[src/rtl/mips_ctrl_pkg.sv]
// Shared types and codes for the multi-cycle MIPS control unit.
// Opcodes, FSM state encoding, mux select codes and control word.
package mips_ctrl_pkg;

  localparam logic [5:0] OP_RTYPE = 6'h00;
  localparam logic [5:0] OP_LW    = 6'h23;
  localparam logic [5:0] OP_SW    = 6'h2B;
  localparam logic [5:0] OP_BEQ   = 6'h04;
  localparam logic [5:0] OP_J     = 6'h02;
  localparam logic [5:0] OP_ADDI  = 6'h08;

  typedef enum logic [3:0] {
    S_FETCH     = 4'd0,
    S_DECODE    = 4'd1,
    S_MEM_ADDR  = 4'd2,
    S_MEM_RD    = 4'd3,
    S_MEM_WB    = 4'd4,
    S_MEM_WR    = 4'd5,
    S_R_EXEC    = 4'd6,
    S_R_WB      = 4'd7,
    S_BRANCH    = 4'd8,
    S_JUMP      = 4'd9,
    S_ADDI_EXEC = 4'd10,
    S_ADDI_WB   = 4'd11
  } state_t;

  localparam logic [1:0] SRCB_RT     = 2'b00;
  localparam logic [1:0] SRCB_FOUR   = 2'b01;
  localparam logic [1:0] SRCB_IMM    = 2'b10;
  localparam logic [1:0] SRCB_IMM_SH = 2'b11;

  localparam logic [1:0] ALU_ADD   = 2'b00;
  localparam logic [1:0] ALU_SUB   = 2'b01;
  localparam logic [1:0] ALU_FUNCT = 2'b10;

  localparam logic [1:0] PC_ALU    = 2'b00;
  localparam logic [1:0] PC_ALUOUT = 2'b01;
  localparam logic [1:0] PC_JUMP   = 2'b10;

  typedef struct packed {
    logic       pc_write;
    logic       ir_write;
    logic       iord;
    logic       mem_read;
    logic       mem_write;
    logic       mem_to_reg;
    logic       reg_dst;
    logic       reg_write;
    logic       alu_src_a;
    logic [1:0] alu_src_b;
    logic [1:0] alu_op;
    logic [1:0] pc_source;
    logic       instr_done;
  } ctrl_t;

  function automatic logic is_mem_state(input state_t s);
    return (s == S_FETCH) || (s == S_MEM_RD) || (s == S_MEM_WR);
  endfunction

  function automatic logic op_legal(input logic [5:0] op);
    return (op == OP_RTYPE) || (op == OP_LW) || (op == OP_SW) ||
           (op == OP_BEQ) || (op == OP_J) || (op == OP_ADDI);
  endfunction

endpackage

[src/rtl/mips_ctrl_outdec.sv]
// Control word decoder for the multi-cycle MIPS sequencer.
// Pure combinational: state plus mem_ready/zero qualification.
module mips_ctrl_outdec
  import mips_ctrl_pkg::*;
(
  input  state_t state_i,
  input  logic   mem_ready_i,
  input  logic   zero_i,
  output ctrl_t  ctrl_o
);

  // Per-state control word; unlisted fields stay 0.
  always_comb begin
    ctrl_o = '0;
    case (state_i)
      S_FETCH: begin
        ctrl_o.mem_read  = 1'b1;
        ctrl_o.alu_src_b = SRCB_FOUR;
        ctrl_o.alu_op    = ALU_ADD;
        ctrl_o.pc_source = PC_ALU;
        ctrl_o.ir_write  = mem_ready_i;
        ctrl_o.pc_write  = mem_ready_i;
      end
      S_DECODE: begin
        ctrl_o.alu_src_b = SRCB_IMM_SH;
        ctrl_o.alu_op    = ALU_ADD;
      end
      S_MEM_ADDR, S_ADDI_EXEC: begin
        ctrl_o.alu_src_a = 1'b1;
        ctrl_o.alu_src_b = SRCB_IMM;
        ctrl_o.alu_op    = ALU_ADD;
      end
      S_MEM_RD: begin
        ctrl_o.mem_read = 1'b1;
        ctrl_o.iord     = 1'b1;
      end
      S_MEM_WB: begin
        ctrl_o.reg_write  = 1'b1;
        ctrl_o.mem_to_reg = 1'b1;
        ctrl_o.instr_done = 1'b1;
      end
      S_MEM_WR: begin
        ctrl_o.mem_write  = 1'b1;
        ctrl_o.iord       = 1'b1;
        ctrl_o.instr_done = mem_ready_i;
      end
      S_R_EXEC: begin
        ctrl_o.alu_src_a = 1'b1;
        ctrl_o.alu_src_b = SRCB_RT;
        ctrl_o.alu_op    = ALU_FUNCT;
      end
      S_R_WB: begin
        ctrl_o.reg_write  = 1'b1;
        ctrl_o.reg_dst    = 1'b1;
        ctrl_o.instr_done = 1'b1;
      end
      S_ADDI_WB: begin
        ctrl_o.reg_write  = 1'b1;
        ctrl_o.instr_done = 1'b1;
      end
      S_BRANCH: begin
        ctrl_o.alu_src_a  = 1'b1;
        ctrl_o.alu_src_b  = SRCB_RT;
        ctrl_o.alu_op     = ALU_SUB;
        ctrl_o.pc_source  = PC_ALUOUT;
        ctrl_o.pc_write   = zero_i;
        ctrl_o.instr_done = 1'b1;
      end
      S_JUMP: begin
        ctrl_o.pc_source  = PC_JUMP;
        ctrl_o.pc_write   = 1'b1;
        ctrl_o.instr_done = 1'b1;
      end
      default: ctrl_o = '0;
    endcase
  end

endmodule

[src/rtl/mips_multicycle_ctrl.sv]
// Multi-cycle MIPS sequencer: state register, next state, wait counter.
// Outputs are forced low while reset is held so no strobe leaks out.
module mips_multicycle_ctrl
  import mips_ctrl_pkg::*;
#(
  parameter int unsigned MAX_WAIT = 255
) (
  input  logic       clk,
  input  logic       rst_n,
  input  logic [5:0] opcode,
  input  logic       zero,
  input  logic       mem_ready,
  output logic       pc_write,
  output logic       ir_write,
  output logic       iord,
  output logic       mem_read,
  output logic       mem_write,
  output logic       mem_to_reg,
  output logic       reg_dst,
  output logic       reg_write,
  output logic       alu_src_a,
  output logic [1:0] alu_src_b,
  output logic [1:0] alu_op,
  output logic [1:0] pc_source,
  output logic       instr_done,
  output logic       illegal_op,
  output logic       mem_timeout
);

  state_t     state_q, state_d;
  logic [7:0] cnt_q, cnt_d;
  logic       timeout_q, timeout_d;
  logic       waiting;
  logic       illegal;
  ctrl_t      ctrl, ctrl_g;

  mips_ctrl_outdec u_outdec (
    .state_i     (state_q),
    .mem_ready_i (mem_ready),
    .zero_i      (zero),
    .ctrl_o      (ctrl)
  );

  // State, wait counter and sticky timeout registers.
  always_ff @(posedge clk or negedge rst_n) begin
    if (!rst_n) begin
      state_q   <= S_FETCH;
      cnt_q     <= 8'd0;
      timeout_q <= 1'b0;
    end else begin
      state_q   <= state_d;
      cnt_q     <= cnt_d;
      timeout_q <= timeout_d;
    end
  end

  // Next-state sequencing; mem_ready only matters in memory states.
  always_comb begin
    state_d = state_q;
    illegal = 1'b0;
    case (state_q)
      S_FETCH:  if (mem_ready) state_d = S_DECODE;
      S_DECODE: begin
        case (opcode)
          OP_LW, OP_SW: state_d = S_MEM_ADDR;
          OP_RTYPE:     state_d = S_R_EXEC;
          OP_BEQ:       state_d = S_BRANCH;
          OP_J:         state_d = S_JUMP;
          OP_ADDI:      state_d = S_ADDI_EXEC;
          default: begin
            state_d = S_FETCH;
            illegal = 1'b1;
          end
        endcase
      end
      S_MEM_ADDR:
        state_d = (opcode == OP_SW) ? S_MEM_WR : S_MEM_RD;
      S_MEM_RD:    if (mem_ready) state_d = S_MEM_WB;
      S_MEM_WB:    state_d = S_FETCH;
      S_MEM_WR:    if (mem_ready) state_d = S_FETCH;
      S_R_EXEC:    state_d = S_R_WB;
      S_R_WB:      state_d = S_FETCH;
      S_ADDI_EXEC: state_d = S_ADDI_WB;
      S_ADDI_WB:   state_d = S_FETCH;
      S_BRANCH:    state_d = S_FETCH;
      S_JUMP:      state_d = S_FETCH;
      default:     state_d = S_FETCH;
    endcase
  end

  // Count wait cycles; any non-wait cycle clears so entry starts at 0.
  always_comb begin
    waiting   = is_mem_state(state_q) && !mem_ready;
    cnt_d     = 8'd0;
    timeout_d = timeout_q;
    if (waiting) begin
      cnt_d = (cnt_q == 8'hFF) ? cnt_q : cnt_q + 8'd1;
      if (32'(cnt_d) >= MAX_WAIT) timeout_d = 1'b1;
    end
  end

  // Gate the control word with reset so an in-flight request drops at once.
  always_comb begin
    ctrl_g = rst_n ? ctrl : '0;
  end

  assign pc_write    = ctrl_g.pc_write;
  assign ir_write    = ctrl_g.ir_write;
  assign iord        = ctrl_g.iord;
  assign mem_read    = ctrl_g.mem_read;
  assign mem_write   = ctrl_g.mem_write;
  assign mem_to_reg  = ctrl_g.mem_to_reg;
  assign reg_dst     = ctrl_g.reg_dst;
  assign reg_write   = ctrl_g.reg_write;
  assign alu_src_a   = ctrl_g.alu_src_a;
  assign alu_src_b   = ctrl_g.alu_src_b;
  assign alu_op      = ctrl_g.alu_op;
  assign pc_source   = ctrl_g.pc_source;
  assign instr_done  = ctrl_g.instr_done;
  assign illegal_op  = rst_n & illegal;
  assign mem_timeout = timeout_q;

endmodule

[config.mk]
export PLATFORM = ihp-sg13g2
export DESIGN_NAME = mips_multicycle_ctrl
export DESIGN_NICKNAME = d
export VERILOG_FILES = /design/src/rtl/mips_ctrl_pkg.sv /design/src/rtl/mips_ctrl_outdec.sv /design/src/rtl/mips_multicycle_ctrl.sv
export SDC_FILE = /design/constraint.sdc
export NUM_CORES = 1
export LEC_CHECK = 0
export ABC_AREA = 1
export BUFFER_PORTS_ARGS = -buffer_cell sg13g2_buf_1
export CORE_MARGIN = 30
export CORE_UTILIZATION = 30
export DETAILED_ROUTE_END_ITERATION = 6
export GPL_TIMING_DRIVEN = 0
export SLEW_MARGIN = 20
export SYNTH_ARGS = -nofsm -noshare
export SYNTH_HDL_FRONTEND = slang
export SYNTH_SLANG_ARGS = --single-unit
[constraint.sdc]
create_clock -name clk -period 2.08 [get_ports clk]
set_clock_uncertainty 0.05 [all_clocks]
set_input_delay 0.416 -clock clk [delete_from_list [all_inputs] [get_ports clk]]
set_output_delay 0.416 -clock clk [all_outputs]
set_load 0.03 [all_outputs]
==> results of run 1 <==
-- cells by family after synthesis --
family                    synth area share [%]
xor gates and xnor gates                  4.21
and+or+nand+nor                           38.8
buffers and inverters                     8.84
DFF                                       36.9
AOI/OAI and AO/OA                         11.2
-- cells in the mapped netlist --
master           number
sg13g2_a21oi_2        1
sg13g2_dfrbpq_1      13
sg13g2_nor2b_2        1
sg13g2_xnor2_1        4
sg13g2_a22oi_1        1
sg13g2_nor3_2         2
sg13g2_o21ai_1        8
sg13g2_nand2_1       21
sg13g2_and3_1         1
sg13g2_nand3_1        7
sg13g2_buf_1          1
sg13g2_nand3b_1       1
sg13g2_inv_2          3
sg13g2_a21oi_1        9
sg13g2_nor4_1         2
sg13g2_inv_1         21
sg13g2_nor3_1         7
sg13g2_nand2b_1       1
sg13g2_nor2_2         3
sg13g2_nand2_2        2
sg13g2_nand4_1        2
sg13g2_a21o_1         1
sg13g2_xor2_1         1
sg13g2_nor2b_1        1
sg13g2_buf_2          1
sg13g2_nor2_1        28
-- registers in the layout, summed over array words and instances (netlist names) --
signal	cells
cnt_q	8
state_q	4
mem_timeout	1
-- worst min-delay path: cells and delay by family (launching register included) --
family                 cells  cell delay (ns)
buffers and inverters      1             0.03
DFF                        1             0.18
and+or+nand+nor            1             0.04
-- worst paths after layout --
check	from	end	slack (ns)
hold / removal	mem_timeout$_DFFE_PN0P_	mem_timeout$_DFFE_PN0P_	0.24
max in group asynchronous	rst_n	cnt_q[0]$_DFF_PN0_	1.17
min in group asynchronous	rst_n	state_q[0]$_DFFE_PN0P_	0.52
setup reg to reg	state_q[0]$_DFFE_PN0P_	state_q[0]$_DFFE_PN0P_	0.80
hold reg to reg	mem_timeout$_DFFE_PN0P_	mem_timeout$_DFFE_PN0P_	0.24
setup / recovery	rst_n	pc_write	0.11
-- stage by stage --
stage | hold slack [ns] | instances | instance area [um^2]
after CTS | 0.239 | 178 | 2000
after detailed placement | 0.226 | 174 | 1950
after global placement | 0.223 | 170 | 1920
after global routing | 0.247 | 178 | 2000
after floorplan | 0.249 | 143 | 1720
final | 0.236 | 178 | 2000
-- layout by cell type, fill, tap and decap left out, drive strengths merged --
| cell type | count |
|---|---|
| nor2 | 31 |
| nor2b | 2 |
| nand2 | 23 |
| dfrbpq | 13 |
| o21ai | 8 |
| a21oi | 10 |
| nor3 | 9 |
| xor2 | 1 |
| nand2b | 1 |
| xnor2 | 4 |
| nand3b | 1 |
| a22oi | 1 |
| buf | 36 |
| a21o | 1 |
| and3 | 1 |
| nand4 | 2 |
| nand3 | 7 |
| inv | 25 |
| nor4 | 2 |
-- final cells by class --
| type | count | area, um^2 |
|---|---|---|
| buffer | 2 | 16.3 |
| clock buffer | 3 | 43.5 |
| clock inverter | 1 | 5.44 |
| fill | 370 | 3410 |
| inverter | 24 | 136 |
| multi-input combinational | 104 | 934 |
| sequential | 13 | 637 |
| timing repair buffer | 31 | 225 |
-- routing by layer --
layer | wire, um | track usage, % | share of wire (%)
Metal4 | 121 | 0 | 3.2
Metal3 | 1960 | 5.29 | 52
Metal5 | 0 | 0 | 0
Metal2 | 1670 | 6.13 | 44
-- power breakdown --
group | switching (mW) | internal, mW | total [mW]
Combinational | 0.214 | 0.0983 | 0.312
Sequential | 0.0316 | 0.390 | 0.422
Clock | 0.0504 | 0.0546 | 0.105
==> impl.org, run 1 <==
** Outcome
- Status :: completed

** STA
- The count of final hold-check violations was 0.
- Min setup slack post-route :: approximately 0.11 ns
- Max-fanout violation count :: 0
- Final Setup Violations :: 0
- Maximum clock rate :: between 500 and 600 MHz
- The final max-slew violation count was 0.
- In the final timing run, aggregate negative setup slack is 0 ns.
- Normalized max-slew margin :: between 80% and 90%
- After layout, the worst path uses a little over nine tenths of the clock period.
- Setup repair after global routing left no endpoint under its margin.
- Counting I/O delays and the setup requirement, the final critical path takes ~2 ns.
- At the pin with the least slew margin, the transition time is approximately 0.34 ns.

** CTS
- In this run, post-CTS repair resized a total of 0 instances.
- Setup Fix Bufs, Post-CTS :: 0
- Clock-pin slew was measured on the worst setup and hold paths at 0.05 ns.
- The clock passes through at most 2 buffers.
- Number of buffers added by the clock tree synthesis step :: 3
- At the later pin of the worst-skew pair, clock insertion delay measures between 0.15 and 0.2 ns.
- For this design, the CTS-stage hold fixing added 0 buffers.
- The tree built by TritonCTS fans out to 13 sinks.
- Clock tree from TritonCTS :: done
- In this run the clock root is driven by a sg13g2_buf_4.
- In this run the number of H-tree levels came out at 1.

** Final layout
- For this run, the post-layout net count is approximately 190.
- 0 antenna diodes ended up in the layout.
- The post-route netlist has around 9.0% of its cells at a drive strength greater than 1.
- Area grow syn2layout :: 15.9%
- Utilization after layout :: between 30% and 40%

** Synthesis
- Syn. warnings :: 1
- Synthesis produced about 140 cells.
- A synthesized cell averages around 12 um^2.
- sg13g2_dfrbpq_1 takes more of the synthesized area than any other cell.
- Yosys attributes the largest share of cell area to sg13g2_dfrbpq_1 37%, sg13g2_nor2_1 12%, sg13g2_nand2_1 8.8%, sg13g2_inv_1 6.6%, sg13g2_a21oi_1 4.7%.
- Counting flops and latches in the post-synthesis netlist gives 13.
- Cell area after synthesis :: 1720 um^2
- Portion of the post-synthesis area used by sequential elements :: about 37%
- After synthesis, the largest area contributor takes up approximately 37% of total cell area.
- After synthesis, the netlist uses 26 different library cells.
- Number of nets produced by synthesis :: ~150

** Power and ir drop
- VDD IR max :: around 2600 uV
- Leak :: ~220 nW
- Power consumption :: between 800 and 900 uW
- Total power divided by cell area :: around 420 nW/um^2

** Floorplan
- The floorplan step set the die width to 136 um.
- The die covers 18400 um^2.
- Height of the chip :: around 140 um
- Initial standard-cell utilization of the core :: 31.8%
- I/O pins :: 28
- The flow inserted 0 tap cells.
- Site Rows :: 19
- After floorplanning, the core was sized to cover roughly 5400 um^2.

** Global routing
- The number of antenna violations at the first check in global routing is 0.
- The via count of the first global-routing pass came to 1004.
- For this run the aggregate overflow at the end of global routing stands at 0.
- Largest net degree at the start of global routing :: 9
- Global routing consumed, over all layers together, 2.84% of the routing resources.
- The first global-routing pass estimated 5900 um of wire.

** Min path
- Cell depth of the worst hold path :: 2
- In this run the worst hold path is classified as flop to flop.

** Routing
- Via-per-instance ratio :: about 5.6
- In this run, the number of DRC markers left after iteration 0 of detailed routing was 37.
- The final route contains just under 1000 vias.
- Drt total wl :: between 3000 and 4000 um
- Dividing the detail-routed wire length by the instance count gives 21.1 um.
- The first detailed-routing pass took 4 iterations.
- Number of routed nets with antenna violations :: 0
- Total DRC errors in the routed layout :: 0

** Critical path
- Slowest cell on the critical path :: sg13g2_buf_1
- Along the worst path, the maximum fanout reaches 8.
- Worst Setup End Kind :: output pin
- Startpoint type of the worst setup path :: input pin
- Critical Path Most Common Cell :: sg13g2_buf_1
- At the worst endpoint, the required time is 1.61 ns.
- The signal on the critical path passes through buf_1 -> buf_1 -> buf_1 -> inv_1 -> nor3_1 -> and3_1 -> nand2b_1 -> buf_1.
- Among cell families on the critical path, the largest total delay comes from buffers and inverters.
- Category of the most critical setup path :: input pin to output pin
- WP depth :: 8
- Arrival time worst endpoint :: 1.50 ns
- Maximum single-stage delay on the critical path :: between 0.2 and 0.25 ns
- Number of cells on the worst reg-to-reg path :: 8
- The number of buffers and inverters on the critical path is 5.

** Flow run
- Across the run, the number of max-cap violations was 0.

** Place
- At the placement stage, the worst setup path has a slack of around 0.1 ns.
- PortBufs :: 27
- Hpwl dp :: 3140 um
- At the end of routability-driven placement, the weighted congestion stood at around 0.54.
Power figures use the tool's default switching activity.
==> run 2, diff against run 1 <==
- SETUP_SLACK_MARGIN: not set -> 0.4
==> run 2 against run 1 <==
Effect of this change:
- routed wire length is 2.8% higher
- highest routed layer unchanged
- critical endpoint is now pc_source[0]
- largest cell class unchanged
- critical path depth is 1 lower
- global-route usage hardly changed
- power is 3.7% higher
- via count is 1.4% higher
- register-to-register slack hardly changed
- maximum frequency is 21% higher
- combinational power is 8.7% higher
==> impl.org, run 2 (same netlist as run 1, synthesis figures left out) <==
** Global routing
- The global-route total usage across every layer came to 2.84% (+0.0055 points).
- Global-route wire length before repair :: 5830 um (-1.1%)
- Antenna violations before repair :: 0 (unchanged)
- Largest net degree at the start of global routing :: 9 (unchanged)
- Gr ovfl total :: 0 (unchanged)
- The via count of the first global-routing pass is 1003 (-0.10%).

** Critical path
- The worst register-to-register path ends at state_q[0]$_DFFE_PN0P_.
- The arrival time of the worst setup path was 1.15 ns (-0.35 ns).
- Critical Path Most Common Cell :: sg13g2_buf_1
- STA classifies the critical path startpoint as an input pin.
- The worst setup path is of the input pin to output pin kind.
- Data required, critical path :: 1.61 ns (about the same)
- Reg-to-reg slack, setup :: 0.80 ns (about the same)
- The maximum single-stage delay on the critical path was 0.16 ns (-0.05 ns).
- Slowest cell on the critical path :: sg13g2_nand3_1
- Cell type group with the largest total delay on the critical path :: buffers and inverters
- Worst Setup End Kind :: output pin
- Top fanout value on the critical path :: 8 (unchanged)
- Sequence of cells on the critical path :: buf_1 -> buf_4 -> buf_8 -> nand3_1 -> nor2_2 -> buf_1 -> buf_1
- WP buf/inv :: 5 (unchanged)
- In this run the critical register-to-register path is launched from state_q[0]$_DFFE_PN0P_.
- Number of cells on the worst reg-to-reg path :: 8 (unchanged)

** STA
- The final count of negative-setup-slack endpoints came to 0 (unchanged).
- Hold slack final :: 0.242 ns (+0.00579 ns)
- The achievable frequency came to 618 MHz (+21%).
- The pin slew with the least headroom to its limit came to 0.232 ns (-0.103 ns).
- Ratio of final minimum period to clock period :: 77.8% (-17 points)
- Total negative slack for setup checks :: 0 ns (unchanged)
- RSZ-0062 raised after global routing :: true
- Count of endpoints failing hold in the final timing report :: 0 (unchanged)
- Count of pins over their slew limit :: 0 (unchanged)
- Max-fanout violation count :: 0 (unchanged)
- Final critical path time including I/O delays and setup :: 1.62 ns (-0.348 ns)
- Normalized max-slew margin :: 90.8% (+4.1 points)

** CTS
- The H-tree depth reported by CTS came to 1 (unchanged).
- Number of clock sinks seen by CTS :: 13 (unchanged)
- Clock tree from TritonCTS :: done
- Clock-pin slew of the registers on the worst-case setup and hold paths :: 0.05 ns (about the same)
- The maximum root-to-sink buffer count was 2 (unchanged).
- Buffer type at the clock tree root :: sg13g2_buf_4
- Clock network latency to the later pin of the worst-skew pair :: 0.17 ns (about the same)
- Number of buffers added by the clock tree synthesis step :: 3 (unchanged)

** Outcome
- The flow ran to the end, and the final reports show no timing, DRC or antenna violations.

** Floorplan
- The total I/O pin count came to 28 (unchanged).
- The starting density of the core came to 31.8% (unchanged).
- Area of the die :: 18400 um^2 (unchanged)
- Area of the placeable core :: 5410 um^2 (unchanged)
- Horiz. Die Dim :: 136 um (unchanged)
- Height of the chip :: 136 um (unchanged)
- Tap Count :: 0 (unchanged)
- The row count came to 19 (unchanged).

** Min path
- The path with the worst hold slack has its endpoint at mem_timeout$_DFFE_PN0P_.
- In this run the most critical hold path is launched from mem_timeout$_DFFE_PN0P_.
- Cell depth of the worst hold path :: 2 (unchanged)
- Classification of the worst-slack hold path :: flop to flop

** Final layout
- Diode insertion count for antenna repair :: 0 (unchanged)
- Final #Nets :: 193 (+2.1%)
- Area grow syn2layout :: 21.6%
- Share of post-route cells with drive strength above 1 :: 14.8% (+5.8 points)
- The total non-filler cell area in the finished layout came to 2100 um^2 (+4.9%).
- Counting flops per register, the top entry is cnt_q.
- Leaving out fill and tap cells, the most frequent cells in the layout are 31 x sg13g2_buf_1, 26 x sg13g2_nor2_1, 21 x sg13g2_inv_1, 21 x sg13g2_nand2_1, 13 x sg13g2_dfrbpq_1.
- The library cell used most frequently in the layout, excluding fill and tap cells, is sg13g2_buf_1.
- The number of flip-flops in the largest register was 8 (unchanged).

** Routing
- The Metal4 layer wire length in the routed design was 66 um (-45%).
- Via-per-instance ratio :: 5.53 (-0.82%)
- The number of search-and-repair iterations in the first detailed-routing pass is 4 (unchanged).
- Total DRC errors in the routed layout :: 0 (unchanged)
- The wire length on Metal2 is 1770 um (+6.2%).
- Drt total wl :: 3860 um (+2.8%)
- The number of DRC markers in iteration 0 was 27 (-27%).
- Metal3 wire length :: 2020 um (+3.0%)
- The count of antenna-violating nets left after detailed routing came to 0 (unchanged).
- Via count of the routed design :: 1007 (+1.4%)
- The average wire per cell in the routed design was 21.2 um (+0.57%).

** Place
- PortBufs :: 27 (unchanged)
- Total cell area at the placement stage :: 1960 um^2 (+0.37%)
- The detailed placer's ending HPWL came to 3110 um (-1.1%).
- Routability-driven placement congestion ratio :: 0.533 (-1.5%)

** Power and ir drop
- Leak :: 211 nW (-2.6%)
- The power per unit of standard cell area came to 415 nW/um^2 (-1.2%).
- Power consumption :: 870 uW (+3.7%)
- VDD IR max :: 3640 uV (+39%)

** Flow run
- Max-cap violations :: 0 (unchanged)
-- run 2: cell type report --
class                           instances  area (um^2)
Multi-Input combinational cell        104          967
Fill cell                             368         3320
Clock buffer                            3         43.5
Clock inverter                          1         5.44
Timing Repair Buffer                   35          288
Sequential cell                        13          637
Buffer                                  2         16.3
Inverter                               24          138
-- run 2: worst register-to-register path, stage delays in order (launching register included) --
cell and delay (ns):
sg13g2_dfrbpq_1 0.26, sg13g2_nand2_1 0.15, sg13g2_nand2_1 0.07, sg13g2_nand2_1 0.08
sg13g2_a21oi_2 0.12, sg13g2_inv_1 0.07, sg13g2_buf_2 0.09, sg13g2_buf_1 0.15
sg13g2_o21ai_1 0.11
-- run 2: per-stage QoR --
| stage | std cells | setup WS (ns) | utilization (%) |
|---|---|---|---|
| 2_1_floorplan | 143 | 0.487 | - |
| 3_3_place_gp | 170 | 0.0679 | 35.6 |
| 3_5_place_dp | 174 | 0.161 | 36.1 |
| 4_1_cts | 179 | 0.395 | 37.7 |
| 5_1_grt | 182 | 0.385 | 38.7 |
| 6_report | 182 | 0.461 | 38.7 |
-- run 2: how the worst max path moves through the flow --
stage,startpoint,end,depth (start not counted)
after floorplan,state_q[3]$_DFFE_PN0P_,illegal_op,5
after global placement,rst_n,alu_src_a,8
after detailed placement,rst_n,alu_src_a,10
after CTS,rst_n,alu_src_a,10
after global routing,state_q[3]$_DFFE_PN0P_,illegal_op,6
final,rst_n,pc_source[0],7
-- run 2: per-layer routing --
layer	global-route usage [%]	part of all wire, %	vias to the layer above
Metal3	5.40	52	12
Metal1	-	-	542
Metal4	0	1.7	0
Metal2	6.01	46	453
Metal5	0	0	-
-- run 2: report_power, final --
part	switching (mW)	internal, mW	total (mW)
Clock	0.0523	0.0546	0.107
Combinational	0.225	0.114	0.339
Sequential	0.0337	0.390	0.424
Total	0.311	0.559	0.870
-- run 2: timing repair --
action                     4_1_cts  5_1_grt
setup endpoints to repair       15        7
pin swaps                        1        1
resized for setup                8        6
setup buffers                    1        3
hold buffers                     0        0
==> run 3, diff against run 2 <==
- ABC_AREA: 1 -> 0
- clock period: 2.08 -> 1.4 ns (I/O delays scaled with it)
==> run 3 against run 2 <==
Effect of this change:
- the flow now finishes with violations (setup timing)
- via count up 33%
- first-iteration DRC count increased to 3.6 times the previous value
- area after synthesis up 2.8%
==> impl.org, run 3 <==
** Final layout
- The share of cells above drive strength 1 came to 45.1% (+30 points).
- Area of the multi-input gates :: 1170 um^2 (+21%)
- Layout Cells excl Fill :: 213 (+17%)
- From synthesis to final layout, the design area changed by 85.1%.
- Most frequent cells in the layout :: 42 x sg13g2_buf_1, 29 x sg13g2_buf_8, 12 x sg13g2_buf_2
- The antenna cell count is 0 (unchanged).
- Leaving out fill and tap cells, the most frequent cell in the layout is sg13g2_buf_1.
- Flip-flop count of the largest register, all copies and words added :: 8 (unchanged)
- The number of nets in the layout was 224 (+16%).
- FF/Latch Area :: 644 um^2 (+1.1%)
- Register with the highest flop count :: cnt_q
- The number of fillers in the final layout is 300 (-18%).

** Routing
- Wl on Metal2 :: 3010 um (+70%)
- The number of vias in the routed layout came to 1335 (+33%).
- Number of routed nets with antenna violations :: 0 (unchanged)
- First-pass DRT Iterations :: 4 (unchanged)
- The amount of wire on Metal3 after detailed routing was 2540 um (+26%).
- The number of DRC markers in iteration 0 is 97 (+260%).
- The post-detailed-route DRC marker count is 0 (unchanged).
- The average wire per cell in the routed design is 28.9 um (+36%).
- The routed via count divided by cell count was 6.27 (+13%).
- The aggregate routed wire length came to 6150 um (+59%).
- Detailed-routed wire length on Metal4 :: 591 um (+800%)

** Critical path
- Arrival time worst endpoint :: 1.47 ns (+0.32 ns)
- Startpoint type of the worst setup path :: flop
- Category of the most critical setup path :: flop to flop
- Maximum single-stage delay on the critical path :: 0.20 ns (+0.04 ns)
- The signal on the critical path passes through buf_8 -> buf_16 -> nand2b_2 -> buf_8 -> nand2b_1 -> buf_1 -> buf_1 -> buf_1 -> buf_1 -> buf_1 -> buf_1 -> nor2_2 -> nand2_1 -> o21ai_1.
- Top fanout value on the critical path :: 5 (-3)
- Worst setup path startpoint :: state_q[1]$_DFFE_PN0P_
- Slowest cell on the critical path :: sg13g2_dfrbpq_2
- Critical Path Most Common Cell :: sg13g2_buf_1
- Number of cells on the worst reg-to-reg path :: 14 (+6)
- Cell type group with the largest total delay on the critical path :: buffers and inverters
- Data required, critical path :: 1.40 ns (-0.21 ns)
- The buffer and inverter count on the worst path is 9 (+4).
- STA classifies the critical path endpoint as a flop.
- The setup slack of the worst register-to-register path came to -0.08 ns (-0.88 ns).
- The critical path ends at state_q[3]$_DFFE_PN0P_.
- Reg-to-reg startpoint :: state_q[1]$_DFFE_PN0P_
- Worst reg2reg path endpoint :: state_q[3]$_DFFE_PN0P_
- WP depth :: 14 (+7)

** Global routing
- The global-route wire length before repair was 8350 um (+43%).
- The number of antenna violations at the first check in global routing came to 0 (unchanged).
- Gr ovfl total :: 0 (unchanged)
- Via count of the first global-routing pass :: 1270 (+27%)
- The maximum number of pins on one net before global-route repair was 9 (unchanged).
- Overall global routing resource usage :: 3.78% (+0.94 points)

** STA
- The pin slew with the least headroom to its limit was 0.317 ns (+0.0849 ns).
- Final Setup Violations :: 11 (+11)
- Max-fanout violation count :: 0 (unchanged)
- The post-route worst setup slack came to -0.0764 ns (-0.537 ns).
- Count of pins over their slew limit :: 0 (unchanged)
- After layout, the minimum clock period comes to 1.48 ns.
- Total negative slack for setup checks :: -0.236 ns (-0.236 ns)
- The hold slack was 0.265 ns (+0.0235 ns).
- RSZ-0062 raised after global routing :: true
- Ratio of final minimum period to clock period :: 105%
- Count of endpoints failing hold in the final timing report :: 0 (unchanged)
- Maximum clock rate :: a little under 700 MHz
- Normalized max-slew margin :: 87.4% (-3.4 points)

** CTS
- Buffer type at the clock tree root :: sg13g2_buf_4
- The clock input transition at the sequential cells of the worst setup and hold paths came to 0.05 ns (about the same).
- CTS Hold Buffers Added :: 0 (unchanged)
- Number of buffers added by the clock tree synthesis step :: 3 (unchanged)
- Number of clock sinks seen by CTS :: 13 (unchanged)
- Clock network latency to the later pin of the worst-skew pair :: 0.18 ns (about the same)
- Maximum count of clock buffers along a single path :: 2 (unchanged)
- TritonCTS built the clock tree.
- The H-tree depth reported by CTS came to 1 (unchanged).

** Power and ir drop
- The logic gate share of total power was 67.2% (+28 points).
- The internal power summed over all cells came to 1.60 mW (+190%).
- The leakage power figure is 195 nW (-7.7%).
- Clock network power share :: 6.6% (-5.7 points)
- The switching part of the total power came to 35.3% (-0.41 points).
- The net switching component of the power came to 875 uW (+180%).
- Total power divided by cell area :: 755 nW/um^2 (+82%)
- Power consumption :: 2.48 mW (+180%)
- VDD IR max :: 18200 uV (+400%)
- The fraction of power consumed by sequential logic was 26.2% (-23 points).

** Floorplan
- The total I/O pin count was 28 (unchanged).
- The chip height was 137 um (+0.79%).
- Area of the die :: 18700 um^2 (+1.6%)
- Site Rows :: 20 (+1)
- Initial standard-cell utilization of the core :: 30.7% (-1.1 points)
- The standard cell core area was 5770 um^2 (+6.6%).
- Tap Count :: 0 (unchanged)
- Horiz. Die Dim :: 137 um (+0.79%)

** Synthesis
- After synthesis, the cell types taking the most area are sg13g2_dfrbpq_1 36%, sg13g2_nor2_1 5.7%, sg13g2_a21oi_1 5.6%, sg13g2_nor3_1 4.6%, sg13g2_o21ai_1 4.6%.
- Summed over all instances, the cell type with the most area after synthesis is sg13g2_dfrbpq_1.
- The mean cell area of the mapped netlist came to 14.1 um^2 (+17%).
- Top post-synthesis cells by count :: 14 x sg13g2_nor2_1, 13 x sg13g2_dfrbpq_1, 11 x sg13g2_a21oi_1
- The instance count of the mapped netlist came to 126 (-12%).
- The combined area of all synthesized cells was 1770 um^2 (+2.8%).
- Among all cell types in the netlist, the one instantiated most often is sg13g2_nor2_1.
- Proportion of netlist area held by the largest area contributor :: 35.9% (-1.0 points)
- The number of distinct library cell variants in the gate-level netlist after synthesis was 29 (+12%).
- The sequential element share of the synthesized area came to 35.9% (-1.0 points).
- Syn. warnings :: 1 (unchanged)
- The net count of the mapped netlist is 136 (-11%).
- Number of flip-flops and latches in the synthesized netlist :: 13 (unchanged)
- In the synthesized netlist the dominant register cell turns out to be sg13g2_dfrbpq_1.

** Outcome
- The final reports fail on setup timing.
- Status :: complete, but fails checks

** Place
- DP Cell Count :: 161 (-7.5%)
- The global placer's final weighted congestion is 0.551 (+3.3%).
- The count of port buffers added during placement was 27 (unchanged).
- Hpwl dp :: 3450 um (+11%)

** Min path
- Classification of the worst-slack hold path :: flop to flop
- Hold wc startpoint :: mem_timeout$_DFFE_PN0P_

** Flow run
- The max-capacitance violation count was 0 (unchanged).
## run 3: cell count changes in the layout (fill, tap and decap cells not counted), moves of 4 or more
cell,previous run,this run
sg13g2_or2_1,0,4
sg13g2_inv_1,21,3
sg13g2_buf_2,3,12
sg13g2_a21oi_2,1,9
sg13g2_nor2_1,26,4
sg13g2_buf_8,1,29
sg13g2_nor2_2,5,11
sg13g2_a21oi_1,9,3
sg13g2_buf_16,0,6
sg13g2_dfrbpq_1,13,9
sg13g2_dfrbpq_2,0,4
sg13g2_nand2_1,21,7
sg13g2_buf_1,31,42
sg13g2_xor2_1,1,5
## run 3: power by group through the flow
stage / Sequential [mW] / Clock, mW / Combinational [mW]
2_1_floorplan: 0.643 / 0 / 0.667
3_3_place_gp: 0.651 / 0 / 0.827
3_5_place_dp: 0.652 / 0 / 0.866
4_1_cts: 0.645 / 0.166 / 1.44
5_1_grt: 0.654 / 0.178 / 1.75
6_report: 0.649 / 0.164 / 1.66
## run 3: layer usage
metal	part of all wire (%)	vias to the layer above	track usage [%]
Metal5	0.065	-	0
Metal2	49	620	9.26
Metal1	-	627	-
Metal3	41	86	6.21
Metal4	9.6	2	0
## run 3: final cells by class
| type | instances | share of cell area (%) |
|---|---|---|
| clock buffer | 3 | 1.33 |
| clock inverter | 1 | 0.166 |
| timing repair buffer | 83 | 37.7 |
| inverter | 5 | 1.44 |
| multi-input combinational | 102 | 35.7 |
| buffer | 6 | 4.09 |
| sequential | 13 | 19.6 |
## run 3: how the worst min path moves through the flow
| stage | depth (start not counted) | end | slack [ns] |
|---|---|---|---|
| global placement | 1 | mem_timeout$_DFFE_PN0P_ | 0.25 |
| floorplan | 2 | cnt_q[7]$_DFF_PN0_ | 0.25 |
| global route | 1 | mem_timeout$_DFFE_PN0P_ | 0.28 |
| detailed placement | 1 | mem_timeout$_DFFE_PN0P_ | 0.25 |
| CTS | 1 | mem_timeout$_DFFE_PN0P_ | 0.26 |
| finish | 1 | mem_timeout$_DFFE_PN0P_ | 0.27 |
## run 3: metrics by stage
step / area (um^2) / worst slack [ns] / utilization (%)
after global placement: 2110 / -0.277 / 36.6
final: 3280 / -0.0764 / 56.9
after floorplan: 1920 / 0.219 / -
after detailed placement: 2170 / -0.329 / 37.6
after CTS: 2980 / 0.00988 / 51.7
after global routing: 3280 / -0.146 / 56.9
## run 3: logic make-up (layout without fill, tap and decap cells)
kind of cell    after synthesis  in the layout  synth area share (%)
xor+xnor                      6              6                  4.91
buf+inv                      11             98                  7.98
flops                        13             13                  35.9
compound gates               26             26                  14.6
simple gates                 70             70                  36.5
## run 3: repair_timing
| action | in CTS | in global routing |
|---|---|---|
| setup buffers | 35 | 13 |
| resized for setup | 90 | 22 |
| cloned | 0 | 0 |
| setup endpoints to repair | 30 | 30 |
| pin swaps | 20 | 14 |
